### src/rtl/out_port_scheduler_if.sv
`default_nettype none
// ============================================================================
//  Module   : out_port_scheduler_if
//  Brief    : Bundle between the switch output queues, the output-side read
//             scheduler and the egress consumers. master = scheduler side,
//             slave = switch/consumer side.
//  Revision : 1.0 - initial release
// ============================================================================
interface out_port_scheduler_if #(
    parameter int PORT_NUB   = 4,
    parameter int DATA_WIDTH = 8
);
    localparam int WIDTH_SEL = $clog2(PORT_NUB);

    logic [PORT_NUB*PORT_NUB-1:0]   empty_in;
    logic [PORT_NUB*WIDTH_SEL-1:0]  rd_sel_out;
    logic [PORT_NUB-1:0]            rd_en_out;
    logic [PORT_NUB*DATA_WIDTH-1:0] data_in;
    logic [PORT_NUB*DATA_WIDTH-1:0] data_out;
    logic [PORT_NUB*WIDTH_SEL-1:0]  src_out;
    logic [PORT_NUB-1:0]            vld_out;
    logic [PORT_NUB-1:0]            ready_in;

    modport master (
        input  empty_in, data_in, ready_in,
        output rd_sel_out, rd_en_out, data_out, src_out, vld_out
    );

    modport slave (
        output empty_in, data_in, ready_in,
        input  rd_sel_out, rd_en_out, data_out, src_out, vld_out
    );
endinterface

`default_nettype wire

### src/rtl/out_port_scheduler.sv
`default_nettype none
// ============================================================================
//  Module   : out_port_scheduler
//  Brief    : Per-output round-robin burst read scheduler for the shared-memory
//             switch. Drives read select/enable into the per-source queues,
//             captures read data into a 2-entry skid buffer and presents it
//             with a valid/ready handshake plus source tag.
//  Options  : OUT_SCHED_BURST_EN - when defined, bursts run up to BURST_MAX
//             words; when undefined every grant is a single word.
//  Revision : 1.0 - initial release
// ============================================================================
module out_port_scheduler #(
    parameter int PORT_NUB   = 4,
    parameter int DATA_WIDTH = 8,
    parameter int BURST_MAX  = 4
) (
    input  logic                 clk,
    input  logic                 rst,
    out_port_scheduler_if.master bus
);
    localparam int WIDTH_SEL = $clog2(PORT_NUB);

`ifdef OUT_SCHED_BURST_EN
    localparam int c_burst_eff = BURST_MAX;
`else
    // Single-word grants: the effective burst limit clamps to one.
    localparam int c_burst_eff = (BURST_MAX < 1) ? BURST_MAX : 1;
`endif

    localparam int                 c_cnt_w   = $clog2(c_burst_eff + 1);
    localparam logic [c_cnt_w-1:0] c_cnt_lim = c_cnt_w'(c_burst_eff);
    localparam logic [c_cnt_w-1:0] c_cnt_one = c_cnt_w'(1);

    typedef enum logic [0:0] {
        ST_IDLE  = 1'b0,
        ST_BURST = 1'b1
    } state_t;

    // Returns {found, index} of the first set bit of elig at or after start,
    // wrapping modulo PORT_NUB. Scanning from the far end lets the nearest
    // offset overwrite the result last.
    function automatic logic [WIDTH_SEL:0] pick_rr(
        input logic [WIDTH_SEL-1:0] start,
        input logic [PORT_NUB-1:0]  elig
    );
        logic [WIDTH_SEL:0]   res;
        logic [WIDTH_SEL-1:0] idx;
        res = '0;
        for (int k = PORT_NUB - 1; k >= 0; k--) begin
            idx = start + WIDTH_SEL'(k);
            if (elig[idx]) begin
                res = {1'b1, idx};
            end
        end
        return res;
    endfunction

    genvar gi;
    generate
        for (gi = 0; gi < PORT_NUB; gi++) begin : g_out
            state_t                r_state;
            state_t                w_state_nxt;
            logic [WIDTH_SEL-1:0]  r_ptr;
            logic [WIDTH_SEL-1:0]  w_ptr_nxt;
            logic [WIDTH_SEL-1:0]  r_cur;
            logic [WIDTH_SEL-1:0]  w_cur_nxt;
            logic [c_cnt_w-1:0]    r_cnt;
            logic [c_cnt_w-1:0]    w_cnt_nxt;
            logic [WIDTH_SEL-1:0]  r_sel_hold;
            logic [WIDTH_SEL-1:0]  w_sel;
            logic [WIDTH_SEL-1:0]  w_sel_out;
            logic                  w_rd_en;
            logic                  w_issue;
            logic [PORT_NUB-1:0]   w_elig;
            logic [WIDTH_SEL:0]    w_pick;
            logic [2:0]            w_level;
            logic                  w_credit;
            logic                  w_push;
            logic                  w_pop;
            logic                  w_vld;

            logic                  r_inflight;
            logic [WIDTH_SEL-1:0]  r_inflight_src;
            logic [1:0]            r_occ;
            logic [DATA_WIDTH-1:0] r_mem_data [2];
            logic [WIDTH_SEL-1:0]  r_mem_src  [2];
            logic                  r_head;
            logic                  r_tail;

            // Eligible sources: non-empty queues, never the output's own port.
            always_comb begin
                for (int j = 0; j < PORT_NUB; j++) begin
                    w_elig[j] = ~bus.empty_in[gi*PORT_NUB + j] & (j != gi);
                end
            end

            // Credit: words already owed to the skid buffer (stored plus the
            // one in flight) less the word leaving this cycle must stay below 2.
            assign w_vld    = (r_occ != 2'd0);
            assign w_pop    = w_vld & bus.ready_in[gi];
            assign w_push   = r_inflight;
            assign w_level  = {1'b0, r_occ} + {2'b00, r_inflight};
            assign w_credit = (w_level - {2'b00, w_pop}) < 3'd2;

            // Arbitration and burst control: next state plus the read strobe.
            always_comb begin
                w_state_nxt = r_state;
                w_ptr_nxt   = r_ptr;
                w_cur_nxt   = r_cur;
                w_cnt_nxt   = r_cnt;
                w_rd_en     = 1'b0;
                w_sel       = r_sel_hold;
                w_pick      = pick_rr(r_ptr, w_elig);
                case (r_state)
                    ST_IDLE: begin
                        if (w_pick[WIDTH_SEL] && w_credit) begin
                            w_rd_en     = 1'b1;
                            w_sel       = w_pick[WIDTH_SEL-1:0];
                            w_cur_nxt   = w_pick[WIDTH_SEL-1:0];
                            w_cnt_nxt   = c_cnt_one;
                            w_state_nxt = ST_BURST;
                        end
                    end
                    ST_BURST: begin
                        if (!w_elig[r_cur] || (r_cnt == c_cnt_lim)) begin
                            // Burst boundary: rotate past the current source.
                            w_ptr_nxt   = r_cur + 1'b1;
                            w_cnt_nxt   = '0;
                            w_state_nxt = ST_IDLE;
                        end else if (w_credit) begin
                            w_rd_en   = 1'b1;
                            w_sel     = r_cur;
                            w_cnt_nxt = r_cnt + 1'b1;
                        end
                    end
                    default: begin
                        w_state_nxt = ST_IDLE;
                    end
                endcase
            end

            // The strobe is combinational, so it is forced low while reset is held.
            assign w_issue   = w_rd_en & ~rst;
            assign w_sel_out = w_issue ? w_sel : r_sel_hold;

            assign bus.rd_en_out[gi]                           = w_issue;
            assign bus.rd_sel_out[gi*WIDTH_SEL +: WIDTH_SEL]   = w_sel_out;
            assign bus.vld_out[gi]                             = w_vld;
            assign bus.data_out[gi*DATA_WIDTH +: DATA_WIDTH]   = r_mem_data[r_head];
            assign bus.src_out[gi*WIDTH_SEL +: WIDTH_SEL]      = r_mem_src[r_head];

            // Scheduler state register; the select is held between reads.
            always_ff @(posedge clk or posedge rst) begin
                if (rst) begin
                    r_state    <= ST_IDLE;
                    r_ptr      <= '0;
                    r_cur      <= '0;
                    r_cnt      <= '0;
                    r_sel_hold <= '0;
                end else begin
                    r_state    <= w_state_nxt;
                    r_ptr      <= w_ptr_nxt;
                    r_cur      <= w_cur_nxt;
                    r_cnt      <= w_cnt_nxt;
                    r_sel_hold <= w_sel_out;
                end
            end

            // Skid buffer: capture the word returned one cycle after each read.
            always_ff @(posedge clk or posedge rst) begin
                if (rst) begin
                    r_inflight     <= 1'b0;
                    r_inflight_src <= '0;
                    r_occ          <= 2'd0;
                    r_head         <= 1'b0;
                    r_tail         <= 1'b0;
                    for (int k = 0; k < 2; k++) begin
                        r_mem_data[k] <= '0;
                        r_mem_src[k]  <= '0;
                    end
                end else begin
                    r_inflight     <= w_issue;
                    r_inflight_src <= w_sel_out;
                    if (w_push) begin
                        r_mem_data[r_tail] <= bus.data_in[gi*DATA_WIDTH +: DATA_WIDTH];
                        r_mem_src[r_tail]  <= r_inflight_src;
                        r_tail             <= ~r_tail;
                    end
                    if (w_pop) begin
                        r_head <= ~r_head;
                    end
                    r_occ <= r_occ + {1'b0, w_push} - {1'b0, w_pop};
                end
            end

            a_no_overflow : assert property (@(posedge clk) disable iff (rst)
                !(w_push && !w_pop && (r_occ == 2'd2)));
        end
    endgenerate

endmodule

`default_nettype wire

### src/flat_wrapper.sv
// flat-port wrapper written by rule: the top's interface ports become plain ports
module out_port_scheduler_flat 
#(
    parameter int PORT_NUB   = 4,
    parameter int DATA_WIDTH = 8,
    parameter int BURST_MAX  = 4
)
  (clk, rst, bus_empty_in, bus_data_in, bus_ready_in, bus_rd_sel_out, bus_rd_en_out, bus_data_out, bus_src_out, bus_vld_out);
  out_port_scheduler_if #(.PORT_NUB(PORT_NUB), .DATA_WIDTH(DATA_WIDTH)) bus_i ();
  input  logic clk;
  input  logic rst;
  input wire logic [$bits(bus_i.empty_in)-1:0] bus_empty_in;
  input wire logic [$bits(bus_i.data_in)-1:0] bus_data_in;
  input wire logic [$bits(bus_i.ready_in)-1:0] bus_ready_in;
  output wire logic [$bits(bus_i.rd_sel_out)-1:0] bus_rd_sel_out;
  output wire logic [$bits(bus_i.rd_en_out)-1:0] bus_rd_en_out;
  output wire logic [$bits(bus_i.data_out)-1:0] bus_data_out;
  output wire logic [$bits(bus_i.src_out)-1:0] bus_src_out;
  output wire logic [$bits(bus_i.vld_out)-1:0] bus_vld_out;
  assign bus_i.empty_in = bus_empty_in;
  assign bus_i.data_in = bus_data_in;
  assign bus_i.ready_in = bus_ready_in;
  assign bus_rd_sel_out = bus_i.rd_sel_out;
  assign bus_rd_en_out = bus_i.rd_en_out;
  assign bus_data_out = bus_i.data_out;
  assign bus_src_out = bus_i.src_out;
  assign bus_vld_out = bus_i.vld_out;
  out_port_scheduler #(.PORT_NUB(PORT_NUB), .DATA_WIDTH(DATA_WIDTH), .BURST_MAX(BURST_MAX)) u_core (.clk(clk), .rst(rst), .bus(bus_i));
endmodule
### config.mk
export PLATFORM = ihp-sg13g2
export DESIGN_NAME = out_port_scheduler_flat
export DESIGN_NICKNAME = d
export VERILOG_FILES = /design/src/rtl/out_port_scheduler_if.sv /design/src/rtl/out_port_scheduler.sv /design/src/flat_wrapper.sv
export SDC_FILE = /design/constraint.sdc
export NUM_CORES = 1
export LEC_CHECK = 0
export ABC_AREA = 0
export BUFFER_PORTS_ARGS = -buffer_cell sg13g2_buf_2
export CAP_MARGIN = 20
export CORE_MARGIN = 24
export CORE_UTILIZATION = 50
export CTS_CLUSTER_SIZE = 5
export DETAILED_ROUTE_END_ITERATION = 7
export PLACE_DENSITY = 0.74
export SLEW_MARGIN = 40
export SYNTH_ARGS = -nofsm -noshare
export SYNTH_HDL_FRONTEND = slang
export SYNTH_SLANG_ARGS = --single-unit
### constraint.sdc
create_clock -name clk -period 9.4 [get_ports clk]
set_input_delay 1.88 -clock clk [delete_from_list [all_inputs] [get_ports clk]]
set_output_delay 1.88 -clock clk [all_outputs]
set_load 0.02 [all_outputs]
Word-level counts from Yosys, hierarchy flattened

Cells that the tools add are included.

Output and inout port bits: 56
Flip-flop bits (word level): 132

Reduce and logical (&&, ||, !) cells: 32
Bitwise logic cells: 41
$add $sub $neg: 36
$lt $le $gt $ge: 36
Equality and inequality tests: 8
Multiplexer cells: 164

Operators with widths:

| cell                                                       | count |
|---|---|
| two-way mux 8 bit                                          | 16 |
| bitwise mux 16 bit                                         | 4 |
| two-way mux 2 bit                                          | 32 |
| less-than comparator 2 x 3 -> 1 bit, second input constant | 20 |
| two-way mux 1 bit                                          | 48 |
| two-way mux 3 bit                                          | 16 |
| binary-select mux 1 bit (select 2 bit)                     | 20 |
| demux 8 bit (select 1 bit)                                 | 4 |
| NOT 1 bit                                                  | 25 |
| one-hot mux 1 bit (2 select lines)                         | 12 |
| AND reduction 2 bit                                        | 12 |
| adder 2 x 1 -> 2 bit, second input constant                | 8 |
| adder 2 bit, second input constant                         | 8 |
| bitwise mux 4 bit                                          | 4 |
| >= comparator 2 bit, second input constant                 | 8 |
| NOT 1 -> 2 bit                                             | 8 |
| one-hot mux 2 bit (2 select lines)                         | 4 |
| adder 2 x 1 -> 3 bit                                       | 4 |
| less-than comparator 3 x 2 -> 1 bit, second input constant | 4 |
| != test 3 bit, second input constant                       | 4 |
| subtractor 3 x 1 -> 3 bit                                  | 4 |
| adder 2 x 1 -> 2 bit                                       | 4 |
| bitwise AND 1 bit                                          | 8 |
| demux 2 bit (select 1 bit)                                 | 4 |
| 8 further kinds                                            | 36 |

Logic depth before layout (Yosys ltp)

Depth after elaboration: 12
Depth in mapped cells: 7
Depth with buffers taken out: 5

Worst setup path before layout

Ideal clock, no wire load.

Kind: in2out
Start: input bus_ready_in[1]
End: output bus_rd_sel_out[2]
Required time: 7520 ps
Setup slack: 4918 ps
Cell stages on the path: 6
Data arrival time: 2602 ps
Cell sequence: nor2b_1 > nand2b_1 > buf_2 > nand3_1 > or3_1 > mux2_1

Cells in the longest elaborated chain, start to end: 8
Elaborated cells on any way between the ends: 14
Classes of those cells: add/sub: 1; order compare: 1; mux: 9; bitwise: 2; reduce/logical: 1

RTL lines:

| what                                                   | line                                                 | RTL |
|---|---|---|
| start, declared                                        | flat_wrapper.sv:14                                   | `input wire logic [$bits(bus_i.ready_in)-1:0] bus_ready_in;` |
| bitwise AND 1 bit *                                    | out_port_scheduler.sv:100                            | `assign w_pop = w_vld & bus.ready_in[gi];` |
| subtractor 3 x 1 -> 3 bit *                            | out_port_scheduler.sv:103                            | `assign w_credit = (w_level - {2'b00, w_pop}) < 3'd2;` |
| less-than comparator 3 x 2 -> 1 bit *                  | out_port_scheduler.sv:103                            |  |
| two-way mux 1 bit or logical AND 1 bit (tied branches) | out_port_scheduler.sv:130, out_port_scheduler.sv:116 |  |
| two-way mux 1 bit, on equally long branches            | out_port_scheduler.sv:125, out_port_scheduler.sv:116 |  |
| one-hot mux 1 bit (2 select lines)                     | out_port_scheduler.sv:114                            | `case (r_state)` |
| bitwise AND 1 bit                                      | out_port_scheduler.sv:143                            | `assign w_issue = w_rd_en & ~rst;` |
| two-way mux 2 bit *                                    | out_port_scheduler.sv:144                            | `assign w_sel_out = w_issue ? w_sel : r_sel_hold;` |
| end, declared                                          | flat_wrapper.sv:15                                   | `output wire logic [$bits(bus_i.rd_sel_out)-1:0] bus_rd_sel_out;` |

Every way passes the cells marked *; elsewhere a longest branch is shown, timed or not.

Worst setup path after layout

Ends and elaborated chain as after synthesis.

==> run summary <==
root buf cell - buf_8
num ports - 110
Slew HR - 86.72%
Bufs and invs on worst path - 2
max-cap violations - 0
Final Non-Filler Cells - 677
Initial Util - 51.08%
Least-Margin Pin Slew - 0.3329 ns
Slew Limit Fails - 0
Final #Nets - 729
initial antenna violation count - 0
Inst Count DP - 624
core box area - 22080 um2
Comb pwr share - 27.6%
Worst Hold Class - flip-flop to flip-flop
Detailed Route WL - 19.80 mm
P&R area growth vs syn - 21.64%
Initial DRT Pass Iterations - 4
CTS Buf Count - 49
crit path time final - 4.818 ns
crit end category - primary output
Avg WL per Cell - 29.25 um
crit path DAT - 2.94 ns
f_max - 207.6 MHz
vias per cell - 6.304
H-tree levels - 5
sequential share of power - 46.5%
Seq/Total Area, Yosys - 57.34%
period utilisation layout - 51.26%
outcome - finished, violations left
top-area cell type share of the netlist area - 57.34%
worst-path fanout max - 7
hpwl dp - 14.86 mm
Clock Latency Late Sink - 0.37 ns
CTS sink cnt - 132
Metal4 routed WL - 379 um
DRC viols - 0
top cells by area, synth - dfrbpq_1, mux2_1, o21ai_1, buf_1, nand2_1
setup bufs post-CTS - 0
Synth Warn # - 1
WP data required - 7.52 ns
failing checks - fanout limit
syn_nets - 573
Slowest cell on crit path - o21ai_1
WL Metal3 - 8.408 mm
sw frac - 24.76%
leading cell types by count after synthesis - mux2_1, dfrbpq_1, o21ai_1, buf_1, nand2_1
VDD IR-drop max - 2.323 mV
Rows - 39
CP top delay family - simple AND/OR/NAND/NOR gates
initial DRC count - 168
first-pass GRT wire length - 31.13 mm
DRT antenna net count - 0
Lkg Pwr - 640.4 nW
RSZ-0062 raised after global routing - false
Port-buffer cells - 105
crit-path cells - buf_2 -> nor2b_1 -> o21ai_1 -> nand3_1 -> or3_1 -> mux2_1 -> buf_2
synthesized area - 11280 um2
total gr overflow - 0
GP Congestion - 0.5374
Metal2 WL - 11.01 mm
hold_buf cts - 0
setup TNS - 0 ns
flops & latches, synth - 132
Internal Pwr Total - 2.046 mW
die height - 198.2 um
CTS resizes - 0
Final Hold Fails - 0
Worst-path clk slew - 0.02 ns
share of layout cells above drive strength 1 - 24.22%
clock network power share - 25.9%
Total GRT Usage - 6.866%
synth unique cells - 34
number of global-route vias before repair - 4643
most area-hungry cell type in the Yosys netlist - dfrbpq_1
cell count after synthesis - 519
uppermost layer routed - Metal4
die area - 39280 um2
Vias - 4268
Pwr Density - 198.3 nW/um2
CTS tree - built
final setup vio count - 0
clk buf depth - 3
Critical Path Most Common Cell - buf_2
worst setup path class - primary input to primary output
# diodes - 0
Worst Setup Start Kind - primary input
FILL cells - 1035
switching power - 0.6736 mW
count leader, synth - mux2_1
CP max stage delay - 0.29 ns
mean post-synth cell area - 21.73 um2
Top FF cell, synth - dfrbpq_1
worst hold slack - 0.2849 ns
Die Wd - 198.2 um
Max Clock Skew - 0.006754 ns
max-fanout violation count - 1
Tap Cells - 0
largest net degree at the start of global routing - 17
==> through the flow <==
| stage | total power, mW | setup WS [ns] | area, um2 | utilization [%] |
|---|---|---|---|---|
| floorplan | 1.805 | 4.918 | 11280 | - |
| global placement | 2.001 | 4.624 | 12190 | 55.23 |
| detailed placement | 2.027 | 4.617 | 12190 | 55.23 |
| CTS | 2.745 | 4.611 | 13720 | 62.14 |
| global route | 2.850 | 4.456 | 13720 | 62.14 |
| finish | 2.720 | 4.582 | 13720 | 62.14 |
==> per-layer routing <==
metal   GRT usage [%]  up-vias
Metal5              0        -
Metal1              -     2231
Metal2          17.80     1968
Metal3          10.30       69
Metal4         0.2153        0
==> area by class of cell <==
type / count / area, um2 / area share (%)
clock buffer: 49 / 1504 / 10.96
clock inverter: 4 / 21.77 / 0.1587
inverter: 24 / 130.6 / 0.9523
multi-input combinational: 331 / 4411 / 32.15
sequential: 132 / 6467 / 47.14
timing repair buffer: 137 / 1185 / 8.636
==> worst reg2reg max path: cells and delay by family (launching register included) <==
kind / cells / stage delay [ns]
multiplexers: 1 / 0.16
AO/OA/AOI/OAI: 1 / 0.29
flip-flops: 1 / 0.18
AND/OR/NAND/NOR: 3 / 0.48
==> cells in the final DEF, fill, tap and decap left out, types with 2 or more instances in the layout <==
cell type,count
nor4_1,2
xnor2_1,10
o21ai_1,29
or2_1,8
nand2_1,25
nand4_1,5
a21oi_1,16
nor3_1,5
buf_2,105
buf_16,16
nor2_1,16
mux2_1,136
or3_1,2
buf_1,32
nand2b_1,8
nand3_1,13
dfrbpq_1,132
and4_1,2
nor3_2,6
a221oi_1,5
nor2b_1,13
or4_1,3
and2_1,10
inv_1,28
a21o_1,4
xor2_1,6
buf_8,33
==> flip-flops by register name (all words and copies together) (netlist names) <==
register	cells
u_core.g_out.r_ptr	8
u_core.g_out.r_head	4
u_core.g_out.r_inflight	4
u_core.g_out.r_sel_hold	8
u_core.g_out.r_occ	8
u_core.g_out.r_mem_data	64
u_core.g_out.r_cur	8
u_core.g_out.r_cnt	4
u_core.g_out.r_state	4
u_core.g_out.r_tail	4
u_core.g_out.r_mem_src	16
==> path summary, 6_finish.rpt <==
kind | startpoint | slack, ns | depth (start not counted) | endpoint
worst max register to register | u_core.g_out[1].r_occ[0] | 8.18 | 5 | u_core.g_out[1].r_sel_hold[0]
worst min register to register | u_core.g_out[1].r_tail | 0.28 | 1 | u_core.g_out[1].r_tail
worst min-delay path | u_core.g_out[1].r_tail | 0.28 | 1 | u_core.g_out[1].r_tail
max in group asynchronous | rst | 6.48 | 6 | u_core.g_out[1].r_mem_data[5]
min in group asynchronous | rst | 1.93 | 2 | u_core.g_out[2].r_sel_hold[1]
worst max-delay path | bus_ready_in[1] | 4.58 | 7 | bus_rd_sel_out[2]
==> logic make-up (layout without fill, tap and decap cells) <==
logic type | after synthesis | count (layout) | share of synthesized area (%)
AO/OA/AOI/OAI | 55 | 55 | 4.810
buffers and inverters | 56 | 214 | 3.555
multiplexers | 136 | 136 | 21.88
XOR/XNOR | 16 | 16 | 2.059
AND/OR/NAND/NOR | 124 | 124 | 10.36
flip-flops | 132 | 132 | 57.34
==> power by group through the flow <==
stage | clock [mW] | sequential, mW | combinational, mW
after floorplan | 0 | 1.22 | 0.587
after global placement | 0 | 1.26 | 0.745
after detailed placement | 0 | 1.27 | 0.756
after CTS | 0.714 | 1.27 | 0.764
after global routing | 0.743 | 1.29 | 0.818
final | 0.705 | 1.26 | 0.751
(Power assumes the default switching activity.)
